[config.mk]
export PLATFORM = ihp-sg13g2
export DESIGN_NAME = arena_store
export DESIGN_NICKNAME = d
export VERILOG_FILES = /design/src/rtl/life_pkg.sv /design/src/rtl/arena_row_mux.sv /design/src/rtl/arena_store.sv
export SDC_FILE = /design/constraint.sdc
export NUM_CORES = 1
export LEC_CHECK = 0
export ABC_AREA = 1
export BUFFER_PORTS_ARGS = -buffer_cell sg13g2_buf_2
export CORE_MARGIN = 17
export CORE_UTILIZATION = 60
export CTS_BUF_LIST = sg13g2_buf_16
export CTS_CLUSTER_DIAMETER = 30
export DETAILED_ROUTE_END_ITERATION = 6
export GPL_TIMING_DRIVEN = 0
export PLACE_DENSITY = 0.89
export SKIP_CTS_REPAIR_TIMING = 1
export SLEW_MARGIN = 20
export SYNTH_ARGS = -nofsm -noshare
export SYNTH_HDL_FRONTEND = slang
export SYNTH_SLANG_ARGS = --single-unit
[constraint.sdc]
create_clock -name clk -period 1.5 [get_ports clk]
set_clock_uncertainty 0.15 [all_clocks]
set_input_delay 0 -clock clk [delete_from_list [all_inputs] [get_ports clk]]
set_output_delay 0 -clock clk [all_outputs]
set_load 0.01 [all_outputs]
[src/rtl/life_pkg.sv]
// Shared definitions for the arena storage and the engine blocks around it:
// the arena FSM state type and the width of every row index bus.
package life_pkg;

    // Row indices are one byte wide everywhere, which caps the arena at 256 rows.
    localparam int ROW_IDX_W = 8;

    typedef enum logic [1:0] {
        IDLE  = 2'd0,
        CLEAR = 2'd1,
        SCAN  = 2'd2
    } arena_state_e;

endpackage

[src/rtl/arena_row_mux.sv]
// Indexed read of one arena row.
// An index beyond the last row returns all zeros, so callers never need to
// range-check before reading.
module arena_row_mux
    import life_pkg::*;
#(
    parameter int WIDTH  = 10,
    parameter int HEIGHT = 10
) (
    input  logic [WIDTH-1:0]     rows_i [HEIGHT],
    input  logic [ROW_IDX_W-1:0] index_i,
    output logic [WIDTH-1:0]     row_o
);

    // Compare against every legal index; no match leaves the zero default in place.
    always_comb begin
        row_o = '0;
        for (int i = 0; i < HEIGHT; i++) begin
            if (index_i == ROW_IDX_W'(i)) begin
                row_o = rows_i[i];
            end
        end
    end

endmodule

[src/rtl/arena_store.sv]
// Arena storage: ARENA_HEIGHT registered rows of ARENA_WIDTH cells, with an
// engine read/write port, a one-row-per-cycle clear and a one-row-per-cycle
// display scan.
// Optional feature: define ARENA_NEIGHBOUR_ROWS_EN to add the toroidal
// above/below neighbour row outputs for the selected row.
module arena_store
    import life_pkg::*;
#(
    parameter int ARENA_WIDTH  = 10,
    parameter int ARENA_HEIGHT = 10
) (
    input  logic                   clk,
    input  logic                   rst_n,
    input  logic [ROW_IDX_W-1:0]   arena_row_select,
    input  logic [ARENA_WIDTH-1:0] arena_columns_new,
    input  logic                   arena_columns_write,
    output logic [ARENA_WIDTH-1:0] arena_columns,
    input  logic                   clear,
    input  logic                   scan_start,
    output logic                   busy,
    output logic                   scan_valid,
    output logic [ROW_IDX_W-1:0]   scan_row,
    output logic [ARENA_WIDTH-1:0] scan_columns,
    output logic                   scan_last
`ifdef ARENA_NEIGHBOUR_ROWS_EN
    ,
    output logic [ARENA_WIDTH-1:0] arena_columns_above,
    output logic [ARENA_WIDTH-1:0] arena_columns_below
`endif
);

    localparam logic [ROW_IDX_W-1:0] LAST_ROW = ROW_IDX_W'(ARENA_HEIGHT - 1);

    logic [ARENA_WIDTH-1:0] rows_q [ARENA_HEIGHT];
    logic [ARENA_WIDTH-1:0] rows_d [ARENA_HEIGHT];

    arena_state_e           state_q;
    logic [ROW_IDX_W-1:0]   row_cnt_q;
    logic [ROW_IDX_W-1:0]   row_cnt_next;
    logic                   busy_q;
    logic                   scan_valid_q;
    logic [ROW_IDX_W-1:0]   scan_row_q;
    logic [ARENA_WIDTH-1:0] scan_columns_q;
    logic                   scan_last_q;
    logic [ARENA_WIDTH-1:0] scan_row_data;

    // Engine read port: combinational, so it shows the contents before the coming edge.
    arena_row_mux #(
        .WIDTH  (ARENA_WIDTH),
        .HEIGHT (ARENA_HEIGHT)
    ) u_engine_mux (
        .rows_i  (rows_q),
        .index_i (arena_row_select),
        .row_o   (arena_columns)
    );

    // Scan read port: indexed by the shared row counter.
    arena_row_mux #(
        .WIDTH  (ARENA_WIDTH),
        .HEIGHT (ARENA_HEIGHT)
    ) u_scan_mux (
        .rows_i  (rows_q),
        .index_i (row_cnt_q),
        .row_o   (scan_row_data)
    );

    // The row counter wraps back to zero after the last row so IDLE always starts from row 0.
    assign row_cnt_next = (row_cnt_q == LAST_ROW) ? '0 : row_cnt_q + ROW_IDX_W'(1);

    // Next row contents: clearing owns the array; otherwise an in-range engine write lands.
    always_comb begin
        for (int i = 0; i < ARENA_HEIGHT; i++) begin
            rows_d[i] = rows_q[i];
            if (state_q == CLEAR) begin
                if (row_cnt_q == ROW_IDX_W'(i)) begin
                    rows_d[i] = '0;
                end
            end else if (arena_columns_write && (arena_row_select == ROW_IDX_W'(i))) begin
                rows_d[i] = arena_columns_new;
            end
        end
    end

    // Row storage with asynchronous wipe.
    always_ff @(posedge clk or negedge rst_n) begin
        if (!rst_n) begin
            for (int i = 0; i < ARENA_HEIGHT; i++) begin
                rows_q[i] <= '0;
            end
        end else begin
            for (int i = 0; i < ARENA_HEIGHT; i++) begin
                rows_q[i] <= rows_d[i];
            end
        end
    end

    // Control FSM with registered busy and scan outputs; row 0 is emitted on the start edge.
    always_ff @(posedge clk or negedge rst_n) begin
        if (!rst_n) begin
            state_q        <= IDLE;
            row_cnt_q      <= '0;
            busy_q         <= 1'b0;
            scan_valid_q   <= 1'b0;
            scan_row_q     <= '0;
            scan_columns_q <= '0;
            scan_last_q    <= 1'b0;
        end else begin
            case (state_q)
                IDLE: begin
                    if (clear) begin
                        state_q   <= CLEAR;
                        busy_q    <= 1'b1;
                        row_cnt_q <= '0;
                    end else if (scan_start) begin
                        state_q        <= SCAN;
                        busy_q         <= 1'b1;
                        scan_valid_q   <= 1'b1;
                        scan_row_q     <= row_cnt_q;
                        scan_columns_q <= scan_row_data;
                        scan_last_q    <= (row_cnt_q == LAST_ROW);
                        row_cnt_q      <= row_cnt_next;
                    end
                end
                CLEAR: begin
                    row_cnt_q <= row_cnt_next;
                    if (row_cnt_q == LAST_ROW) begin
                        state_q <= IDLE;
                        busy_q  <= 1'b0;
                    end
                end
                SCAN: begin
                    if (scan_last_q) begin
                        state_q        <= IDLE;
                        busy_q         <= 1'b0;
                        scan_valid_q   <= 1'b0;
                        scan_row_q     <= '0;
                        scan_columns_q <= '0;
                        scan_last_q    <= 1'b0;
                    end else begin
                        scan_row_q     <= row_cnt_q;
                        scan_columns_q <= scan_row_data;
                        scan_last_q    <= (row_cnt_q == LAST_ROW);
                        row_cnt_q      <= row_cnt_next;
                    end
                end
                default: begin
                    state_q   <= IDLE;
                    busy_q    <= 1'b0;
                    row_cnt_q <= '0;
                end
            endcase
        end
    end

    assign busy         = busy_q;
    assign scan_valid   = scan_valid_q;
    assign scan_row     = scan_row_q;
    assign scan_columns = scan_columns_q;
    assign scan_last    = scan_last_q;

`ifdef ARENA_NEIGHBOUR_ROWS_EN
    logic [ROW_IDX_W-1:0]   above_idx;
    logic [ROW_IDX_W-1:0]   below_idx;
    logic [ARENA_WIDTH-1:0] above_data;
    logic [ARENA_WIDTH-1:0] below_data;
    logic                   select_in_range;

    // Toroidal neighbour indices: row 0 looks up to the last row, the last row looks down to row 0.
    always_comb begin
        above_idx       = (arena_row_select == '0) ? LAST_ROW : arena_row_select - ROW_IDX_W'(1);
        below_idx       = (arena_row_select == LAST_ROW) ? '0 : arena_row_select + ROW_IDX_W'(1);
        select_in_range = (arena_row_select <= LAST_ROW);
    end

    arena_row_mux #(
        .WIDTH  (ARENA_WIDTH),
        .HEIGHT (ARENA_HEIGHT)
    ) u_above_mux (
        .rows_i  (rows_q),
        .index_i (above_idx),
        .row_o   (above_data)
    );

    arena_row_mux #(
        .WIDTH  (ARENA_WIDTH),
        .HEIGHT (ARENA_HEIGHT)
    ) u_below_mux (
        .rows_i  (rows_q),
        .index_i (below_idx),
        .row_o   (below_data)
    );

    assign arena_columns_above = select_in_range ? above_data : '0;
    assign arena_columns_below = select_in_range ? below_data : '0;
`endif

endmodule

[ihp-sg13g2_excerpts/config.mk]
# Some lines of ihp-sg13g2/config.mk
# A value set with ?= is a default, which the design's own settings replace.
export DONT_USE_CELLS += \
sg13g2_lgcp_1 \
sg13g2_sighold \
sg13g2_slgcp_1 \
sg13g2_dfrbp_2
export IO_PLACER_V ?= Metal2
export IO_PLACER_H ?= Metal3
export CORE_MARGIN ?= 17.5
export PLACE_DENSITY ?= 0.65
export MIN_ROUTING_LAYER    ?= Metal2
export MAX_ROUTING_LAYER    ?= Metal5
[ihp-sg13g2_excerpts/tech.lef]
# Some lines of ihp-sg13g2/lef/sg13g2_tech.lef
LAYER Metal2
  TYPE ROUTING ;
  DIRECTION VERTICAL ;
  PITCH 0.48 ;
  WIDTH 0.20 ;
END Metal2
LAYER Metal3
  TYPE ROUTING ;
  DIRECTION HORIZONTAL ;
  PITCH 0.42 ;
  WIDTH 0.20 ;
END Metal3
LAYER Metal4
  TYPE ROUTING ;
  DIRECTION VERTICAL ;
  PITCH 0.48 ;
  WIDTH 0.20 ;
END Metal4
LAYER Metal5
  TYPE ROUTING ;
  DIRECTION HORIZONTAL ;
  PITCH 0.42 ;
  WIDTH 0.20 ;
END Metal5
# Some lines of ihp-sg13g2/lef/sg13g2_stdcell.lef
SITE CoreSite
  CLASS CORE ;
  SIZE 0.48 BY 3.78 ;
END CoreSite
[ihp-sg13g2_excerpts/setRC.tcl]
# Some lines of ihp-sg13g2/setRC.tcl
# Resistance in kohm and capacitance in pF, per um of wire. Final timing uses extracted values instead.
set_layer_rc -layer Metal2 -resistance 2.53519E-03 -capacitance 1.69121E-04
set_layer_rc -layer Metal3 -resistance 1.54329E-03 -capacitance 1.82832E-04
set_layer_rc -layer Metal4 -resistance 6.31424E-04 -capacitance 1.66454E-04
set_layer_rc -layer Metal5 -resistance 6.84051E-04 -capacitance 8.57431E-05
set_wire_rc -signal -resistance 2.07259E-03 -capacitance 1.73072E-04
set_wire_rc -clock -resistance 2.48603E-03 -capacitance 1.44812E-04
[ihp-sg13g2_excerpts/cells.lib]
/* Parts of the Liberty data used for synthesis and timing (excerpt, values as in the source).
   Cells: for some kinds of gate, the type with the most total area after synthesis. Some cells of
   the worst setup path after synthesis are included. Some of that path's arcs have their delay
   table, in full. Of an arc's conditions, only those that set its delay on the path are kept. Other
   cells, attributes and tables are omitted. */
/* ihp-sg13g2/lib/sg13g2_stdcell_typ_1p20V_25C.lib */
library (sg13g2_stdcell_typ_1p20V_25C) {
  delay_model : table_lookup;
  capacitive_load_unit (1,pf);
  leakage_power_unit : "1pW";
  time_unit : "1ns";
  voltage_unit : "1V";
  nom_temperature : 25;
  nom_voltage : 1.2;
  operating_conditions (sg13g2_stdcell_typ_1p20V_25C) {
    process : 1;
    temperature : 25;
    voltage : 1.2;
  }
  lu_table_template (TIMING_DELAY_7x7ds1) {
    variable_1 : input_net_transition;
    variable_2 : total_output_net_capacitance;
  }
  cell (sg13g2_dfrbpq_1) {
    area : 48.9888;
    cell_leakage_power : 510.516;
    pin (Q) {
      direction : "output";
      function : "IQ";
      max_capacitance : 0.3;
      timing () {
        related_pin : "CLK";
        timing_sense : non_unate;
        timing_type : rising_edge;
        cell_fall (TIMING_DELAY_7x7ds1) {
          index_1 ("0.0186, 0.0966, 0.174, 0.3294, 0.6408, 1.263, 2.5074");
          index_2 ("0.001, 0.0234, 0.039, 0.0648, 0.108, 0.18, 0.3");
          values ( \
            "0.154285, 0.209118, 0.243731, 0.300859, 0.396453, 0.555453, 0.820278", \
            "0.191894, 0.246853, 0.281603, 0.338701, 0.434144, 0.593605, 0.857955", \
            "0.217177, 0.272107, 0.306819, 0.363899, 0.459339, 0.618299, 0.883161", \
            "0.253708, 0.308658, 0.343414, 0.400468, 0.495945, 0.654813, 0.919667", \
            "0.304544, 0.359502, 0.394272, 0.451322, 0.546755, 0.705678, 0.97054", \
            "0.373717, 0.428682, 0.463415, 0.520528, 0.615938, 0.774976, 1.03977", \
            "0.460282, 0.51517, 0.549932, 0.607023, 0.702482, 0.861511, 1.12629" \
          );
        }
      }
    }
    pin (CLK) {
      direction : "input";
      capacitance : 0.00276968;
    }
    pin (D) {
      direction : "input";
      capacitance : 0.00141962;
    }
    pin (RESET_B) {
      direction : "input";
      capacitance : 0.00508666;
    }
    ff (IQ,IQN) {
      clear : "RESET_B'";
      clocked_on : "CLK";
      next_state : "D";
    }
  }
  cell (sg13g2_nand2_1) {
    area : 7.2576;
    cell_leakage_power : 81.2456;
    pin (Y) {
      direction : "output";
      function : "!(A*B)";
      max_capacitance : 0.3;
    }
    pin (A) {
      direction : "input";
      capacitance : 0.00288593;
    }
    pin (B) {
      direction : "input";
      capacitance : 0.00297812;
    }
  }
  cell (sg13g2_nand2_2) {
    area : 10.8864;
    pin (Y) {
      direction : "output";
      function : "!(A*B)";
      max_capacitance : 0.6;
      timing () {
        related_pin : "A";
        timing_sense : negative_unate;
        timing_type : combinational;
        cell_fall (TIMING_DELAY_7x7ds1) {
          index_1 ("0.0186, 0.0966, 0.174, 0.3294, 0.6408, 1.263, 2.5074");
          index_2 ("0.001, 0.0468, 0.078, 0.1296, 0.216, 0.36, 0.6");
          values ( \
            "0.027759, 0.128487, 0.194985, 0.3049, 0.488909, 0.795165, 1.30555", \
            "0.0486642, 0.169885, 0.237191, 0.347275, 0.531201, 0.837848, 1.34838", \
            "0.0604594, 0.205843, 0.277278, 0.388975, 0.572965, 0.879277, 1.39052", \
            "0.0763355, 0.262417, 0.345925, 0.467489, 0.655471, 0.962134, 1.4726", \
            "0.099341, 0.346731, 0.452737, 0.598365, 0.809961, 1.12933, 1.64114", \
            "0.131764, 0.467953, 0.607116, 0.796369, 1.05556, 1.42464, 1.97195", \
            "0.178595, 0.631576, 0.82412, 1.07624, 1.41814, 1.88283, 2.53313" \
          );
        }
      }
    }
    pin (A) {
      direction : "input";
      capacitance : 0.00559162;
    }
    pin (B) {
      direction : "input";
      capacitance : 0.00571313;
    }
  }
  cell (sg13g2_o21ai_1) {
    area : 9.072;
    cell_leakage_power : 126.64;
    pin (Y) {
      direction : "output";
      function : "!((A1+A2)*B1)";
      max_capacitance : 0.3;
      timing () {
        related_pin : "B1";
        timing_sense : negative_unate;
        timing_type : combinational;
        when : "(!A1 * A2)";
        cell_fall (TIMING_DELAY_7x7ds1) {
          index_1 ("0.0186, 0.0966, 0.174, 0.3294, 0.6408, 1.263, 2.5074");
          index_2 ("0.001, 0.0234, 0.039, 0.0648, 0.108, 0.18, 0.3");
          values ( \
            "0.0305325, 0.125421, 0.189685, 0.295857, 0.473533, 0.769475, 1.2627", \
            "0.0513187, 0.164905, 0.230136, 0.336448, 0.514298, 0.81075, 1.30396", \
            "0.0623565, 0.198658, 0.268314, 0.376429, 0.554242, 0.850408, 1.34397", \
            "0.0764785, 0.250706, 0.332275, 0.450627, 0.633447, 0.929889, 1.42266", \
            "0.0946925, 0.325776, 0.429484, 0.57201, 0.778373, 1.08925, 1.58432", \
            "0.116567, 0.429012, 0.565673, 0.750947, 1.00547, 1.36629, 1.89842", \
            "0.139551, 0.558188, 0.747135, 0.995308, 1.33004, 1.78661, 2.42144" \
          );
        }
      }
    }
    pin (A1) {
      direction : "input";
      capacitance : 0.00337155;
    }
    pin (A2) {
      direction : "input";
      capacitance : 0.0033406;
    }
    pin (B1) {
      direction : "input";
      capacitance : 0.00320963;
    }
  }
}
==> Word level (Yosys, flattened, before mapping) <==
Index checks and enable logic that the tools add are counted.
{ "word_totals": {"register_bits": 131, "latch_bits": 0, "memories": 0, "out_inout_bits": 31, "wordCells": 170, "ram_bits": 0, "input_bits": 23, "romBits": 0} }
{ "op_classes": {"addsub": 1, "shift": 0, "multipliers": 0, "eq_ne": 35, "reduce_logical": 38, "mux": 79, "div": 0, "n_lt_le_gt_ge": 0, "bitwise_logic": 0} }
{ "ops": {"columns": ["cell", "count"], "rows": [
  ["10-bit 2-to-1 mux", 53],
  ["8-bit by 3-bit equality test with 1-bit output, second input constant", 8],
  ["8-bit 2-to-1 mux", 7],
  ["8-bit by 2-bit equality test with 1-bit output, second input constant", 4],
  ["8-bit by 4-bit equality test with 1-bit output, second input constant", 4],
  ["8-bit one-hot mux with 3 select lines", 1],
  ["2-bit AND reduction", 11],
  ["2-bit nonzero test", 11],
  ["10-bit one-hot mux with 2 select lines", 1],
  ["8-bit by 1-bit equality test with 1-bit output, second input constant", 2],
  ["8-bit logical NOT", 2],
  ["2-bit by 1-bit inequality test with 1-bit output, second input constant", 8],
  ["8-bit one-hot mux with 2 select lines", 1],
  ["2-bit inequality test, second input constant", 6],
  ["1-bit logical AND", 10],
  ["8-bit by 1-bit adder with 8-bit output, second input constant", 1],
  ["1-bit 2-to-1 mux", 8],
  ["2-bit 2-to-1 mux", 4],
  ["2-bit one-hot mux with 3 select lines", 1],
  ["3-bit AND reduction", 2],
  ["1-bit one-hot mux with 2 select lines", 2],
  ["4-bit AND reduction", 1],
  ["3-bit inequality test, second input constant", 1],
  ["1-bit one-hot mux with 3 select lines", 1],
  ["other kinds (3)", 3]
]} }

==> Longest topological paths before layout <==
{ "logic_depth": {"depth_word": 14, "ltp_mapped": 11, "mapped_depth_nobuf": 10} }

==> By module <==
Synthesis repeated with hierarchy kept, for this count alone.
{ "unflattened": {"cells_unflattened": 1201, "area_unflattened_um2": 15402.4} }
{ "by_module_without_submodules": {"columns": ["module", "cells_each", "n_inst", "area_per_inst_um2"], "rows": [
  ["arena_store", 673, 1, 11189.4],
  ["arena_row_mux", 264, 2, 2106.5]
]} }

==> Worst setup path after synthesis <==
Ideal clock, no wire load.
{ "synth_timing": {"path_kind": "register to register", "start": "register row_cnt_q[4]", "end": "register rows_q[90] (netlist bit)", "path_buffers": 2, "synth_period_minus_slack_ns": 1.253, "arrival_ns": 0.977, "path_slack_ns": 0.247, "path_stages_with_launch": 11, "setup_time_ns": 0.126, "path_cell_list": "dfrbpq_1 nor2_2 nand3_1 nor2b_2 buf_4 buf_8 nand2_2 inv_2 a21oi_2 nand2_1 o21ai_1"} }
{ "synth_via": {"elab_chain_cells": 3} }
{ "synth_lines": {"columns": ["element", "line_no", "text"], "rows": [
  ["start, declared", "arena_store.sv:38", "logic [ROW_IDX_W-1:0] row_cnt_q;"],
  ["start signal, assigned", "arena_store.sv:121", "row_cnt_q <= row_cnt_next;"],
  ["start signal, assigned", "arena_store.sv:125", "row_cnt_q <= row_cnt_next;"],
  ["start signal, assigned", "arena_store.sv:143", "row_cnt_q <= row_cnt_next;"],
  ["8-bit logical NOT", "arena_store.sv:75", "if (row_cnt_q == ROW_IDX_W'(i)) begin"],
  ["2-bit inequality test (no source line)", null, null],
  ["2-bit AND reduction (no source line)", null, null],
  ["end signal, assigned by index", "arena_store.sv:92", "rows_q[i] <= rows_d[i];"],
  ["end, declared", "arena_store.sv:34", "logic [ARENA_WIDTH-1:0] rows_q [ARENA_HEIGHT];"]
]} }
Every way passes these cells.
A chain may end at the register's enable or synchronous reset.

==> Worst setup path in the final report <==
{ "layout_timing": {"start": "register row_cnt_q[7]", "end": "register scan_columns_q[1] (netlist: scan_columns[1])"} }
{ "layout_via": {"elab_chain_cells": 14, "elab_cells_between_ends": 24, "cone_classes": "eq/ne (9); mux (14); reduce/logical (1)"} }
{ "layout_lines": {"columns": ["element", "line_no", "text"], "rows": [
  ["8-bit logical NOT", "arena_row_mux.sv:19", "if (index_i == ROW_IDX_W'(i)) begin"],
  ["10-bit 2-to-1 mux (9 in series)", "arena_row_mux.sv:19", null],
  ["10-bit 2-to-1 mux (*)", "arena_row_mux.sv:19", null],
  ["10-bit 2-to-1 mux", "arena_store.sv:114", "end else if (scan_start) begin"],
  ["10-bit 2-to-1 mux", "arena_store.sv:110", "if (clear) begin"],
  ["10-bit one-hot mux with 2 select lines (*)", "arena_store.sv:108", "case (state_q)"],
  ["end signal, assigned", "arena_store.sv:119", "scan_columns_q <= scan_row_data;"],
  ["end signal, assigned", "arena_store.sv:141", "scan_columns_q <= scan_row_data;"],
  ["end, declared", "arena_store.sv:43", "logic [ARENA_WIDTH-1:0] scan_columns_q;"]
]} }
Every way passes the cells marked *; elsewhere a longest branch is shown, timed or not. The select of a mux whose other input is x is not followed.

==> Use of the excerpt's cells after synthesis <==
{ "synth_cells_by_type": {"columns": ["cell", "count", "area_um2"], "rows": [
  ["dfrbpq_1", 131, 6417.5],
  ["nand2_1", 249, 1807.1],
  ["o21ai_1", 131, 1188.4],
  ["nand2_2", 13, 141.5],
  ["other types (20)", 376, 3193.0],
  ["total", 900, 12747.6]
]} }

==> Slew, load and delay along the worst setup path after synthesis <==
Ideal clock, no wire load.
{ "synth_path_start": {"path_kind": "register to register", "launch_clock_arrival_ns": 0.0000} }
{ "synth_path_arcs": {"columns": ["cell", "arc", "edge_in_out", "input_transition_ns", "load_cap_pF", "cell_delay_ns"], "rows": [
  ["dfrbpq_1", "CLK -> Q", "rise -> fall", 0.0000, 0.0146, 0.1787],
  ["nor2_2", "A -> Y", "fall -> rise", 0.0536, 0.0062, 0.0662],
  ["nand3_1", "B -> Y", "rise -> fall", 0.0496, 0.0193, 0.1768],
  ["nor2b_2", "A -> Y", "fall -> rise", 0.1800, 0.0039, 0.0732],
  ["buf_4", "A -> X", "rise -> rise", 0.0610, 0.0258, 0.1139],
  ["buf_8", "A -> X", "rise -> rise", 0.0441, 0.0319, 0.0804],
  ["nand2_2", "A -> Y", "rise -> fall", 0.0304, 0.0113, 0.0542],
  ["inv_2", "A -> Y", "fall -> rise", 0.0625, 0.0062, 0.0360],
  ["a21oi_2", "A2 -> Y", "rise -> fall", 0.0283, 0.0284, 0.1032],
  ["nand2_1", "A -> Y", "fall -> rise", 0.1128, 0.0033, 0.0552],
  ["o21ai_1", "B1 -> Y", "rise -> fall", 0.0426, 0.0014, 0.0389]
]} }
{ "synth_path_end": {"arrival_ns": 0.9766, "t_required_ns": 1.2238, "path_slack_ns": 0.2472} }

==> out/metrics.csv <==
metric,value,unit
cts_tree,built,
ant_nets,0,
power_frac_seq,37.1,%
clkTransAtPathRegs,0.02,ns
endpoint,scan_columns[1]$_DFFE_PN0P_,
finalPower,14900,uW
drv_fanout,1,
clockBufferDepth,3,
grt_max_degree,17,
violations,"fanout limit, setup timing",
tns,-7.85,ns
grt_use_total,15.0,%
ys_seq_area_share,50.3,%
die_h,180,um
setup_viol,78,
worstMarginPinSlew,0.336,ns
place_congestion,0.607,
numCtsBuffers,49,
num_vias,8326,
antenna_found_initial,0,
avgRoutedWirePerCell,36.2,um
power_density,870,mW/mm^2
vdd_drop_max,0.0173,V
dr.pass1.iters,7,
route.metal4.wl,7220,um
via_per_inst,7.37,
end_kind,register,
drc,0,
status,finished with violations,
r2r_slack,-0.25,ns
grt_pass1_vias,7030,
yosysWarningCount,1,
relSlewSlack,86.6,%
cts-htree-levels,5,
hold_viol,0,
cp.required,1.52,ns
layout-drive-gt1-share,24.0,%
drt_iter0_drc,1165,
wl_metal2,17200,um
n_tap_cell,0,
nNetsFinal,1151,
finalCritPeriodShare,117,%
rsz0062_at_grt,yes,
grt_pass1_wl,52700,um
insertion_delay,0.30,ns
ys_ff_latch,131,
netlist_area,0.0127,mm^2
wl,40900,um
switching_power,3630,uW
clock_sinks,131,
portBuffers,53,
clockRootBuffer,buf_16,
reg2reg_to,scan_columns[1]$_DFFE_PN0P_,
r2r_start,row_cnt_q[7]$_DFFE_PN0P_,
hold_class,in -> reg,
max_freq,571,MHz
dr_wl_metal3,15700,um
syn2layout_area_growth,34.8,%
core.rowCount,38,
crit_start,row_cnt_q[7]$_DFFE_PN0P_,
power_leakage,0.411,uW
synth.distinct_cells,24,
pwr-share-comb,20.2,%
maxSlewViolCount,0,
critPathKind,reg -> reg,
worst-r2r-cell-count,13,
syn_avg_cell_area,14.2,um^2
synth_cells,900,
dieArea,0.0323,mm^2
clkPwrFrac,42.7,%
power.share.switching,24.3,%
whs_path_depth,6,
dpl.hpwl,25900,um
final_cell_area,0.0172,mm^2
cp.arrival,1.77,ns
syn-num-nets,923,
io_pins,54,
internal_power,11300,uW
die_w,180,um
dpl_cell_area,0.0137,mm^2
core,0.0209,mm^2
fin_ws,-0.252,ns
initial_core_util,61.0,%
antenna_cells,0,
overflow,0,
path_max_fanout,4,
critPathLaunchType,register,
period_needed,1.75,ns
drv_cap,0,
cell usage after synthesis, drive strengths merged:
cell type | number | share of area (%)
a21oi | 25 | 2.2
a22oi | 10 | 0.85
and2 | 11 | 0.78
buf | 25 | 2.2
dfrbpq | 131 | 50
inv | 78 | 3.5
nand2 | 262 | 15
nand2b | 4 | 0.28
nand3 | 96 | 6.8
nand4 | 1 | 0.085
nor2 | 80 | 4.9
nor2b | 33 | 2.4
nor3 | 12 | 0.97
nor4 | 1 | 0.085
o21ai | 131 | 9.3
cells in the final DEF (no fill, tap or decap), types with 2 or more instances in the layout:
master and instances:
nand2_1 204, o21ai_1 131, dfrbpq_1 125, nand3_1 96
buf_1 84, buf_2 75, inv_1 65, nand2_2 58
nor2_1 57, buf_16 54, nor2b_1 30, nor2_2 23
buf_8 17, a21oi_1 16, inv_2 15, dlygate4sd3_1 13
and2_1 11, a22oi_1 10, nor3_1 10, a21oi_2 9
buf_4 8, dfrbpq_2 6, nand2b_1 4, nor2b_2 3
nor3_2 2
cell type report:
cell class / instances / area, um^2
Sequential cell: 131 / 6430
Multi-Input combinational cell: 666 / 5810
Fill cell: 692 / 3710
Clock buffer: 49 / 2220
Timing Repair Buffer: 178 / 1920
Inverter: 78 / 457
Buffer: 24 / 327
Clock inverter: 3 / 16.3
worst min path at each step:
stage | startpoint | to | slack (ns)
floorplan | rst_n | busy$_DFFE_PN0P_ | -0.05
global placement | clear | state_q[0]$_DFFE_PN0P_ | 0.05
detailed placement | clear | state_q[0]$_DFFE_PN0P_ | 0.06
CTS | clear | state_q[0]$_DFFE_PN0P_ | -0.23
global route | arena_row_select[1] | rows_q[81]$_DFFE_PN0P_ | 0.02
finish | arena_row_select[1] | rows_q[81]$_DFFE_PN0P_ | 0.02
per-stage QoR:
step	instances	setup slack (ns)	hold slack [ns]	util (%)
finish	1129	-0.252	0.0246	82.2
global route	1129	-0.292	0.0153	82.2
CTS	1076	-0.479	-0.232	76.5
detailed placement	1024	-0.373	0.0596	65.8
global placement	953	-0.442	0.0518	63.3
floorplan	900	0.247	-0.0530	-
power groups by stage:
stage | Clock (uW) | Combinational, uW | Sequential, uW
floorplan | 0 | 1210 | 5490
global placement | 0 | 1800 | 5530
detailed placement | 0 | 2010 | 5530
CTS | 6310 | 2080 | 5510
global route | 6530 | 3140 | 5580
finish | 6380 | 3010 | 5550
logic make-up after synthesis:
| family | Yosys count | synth area share, % |
|---|---|---|
| simple gates | 500 | 31.7 |
| buf+inv | 103 | 5.66 |
| compound gates | 166 | 12.3 |
| flops | 131 | 50.3 |
sequential cells by signal, indices dropped and copies added (netlist names):
signal / flops
row_cnt_q: 8
scan_valid: 1
busy: 1
scan_row: 8
state_q: 2
rows_q: 100
scan_last: 1
scan_columns: 10
worst max-delay path, cell delays in order (launching register included):
cell      delay, ns
dfrbpq_2       0.19
nor2_2         0.10
nand3_1        0.20
buf_2          0.14
nor2b_2        0.09
buf_8          0.11
buf_16         0.07
buf_1          0.08
nand3_1        0.12
nand2_1        0.08
nor2b_1        0.07
nand3_1        0.07
nand2_1        0.08
nand2_1        0.06
per-layer routing:
layer | track usage (%) | vias up | share of wire (%)
Metal5 | 0 | - | 1.7
Metal2 | 36.8 | 3710 | 42
Metal1 | - | 3512 | -
Metal4 | 2.33 | 115 | 18
Metal3 | 22.7 | 989 | 38
Power figures use the tool's default switching activity.
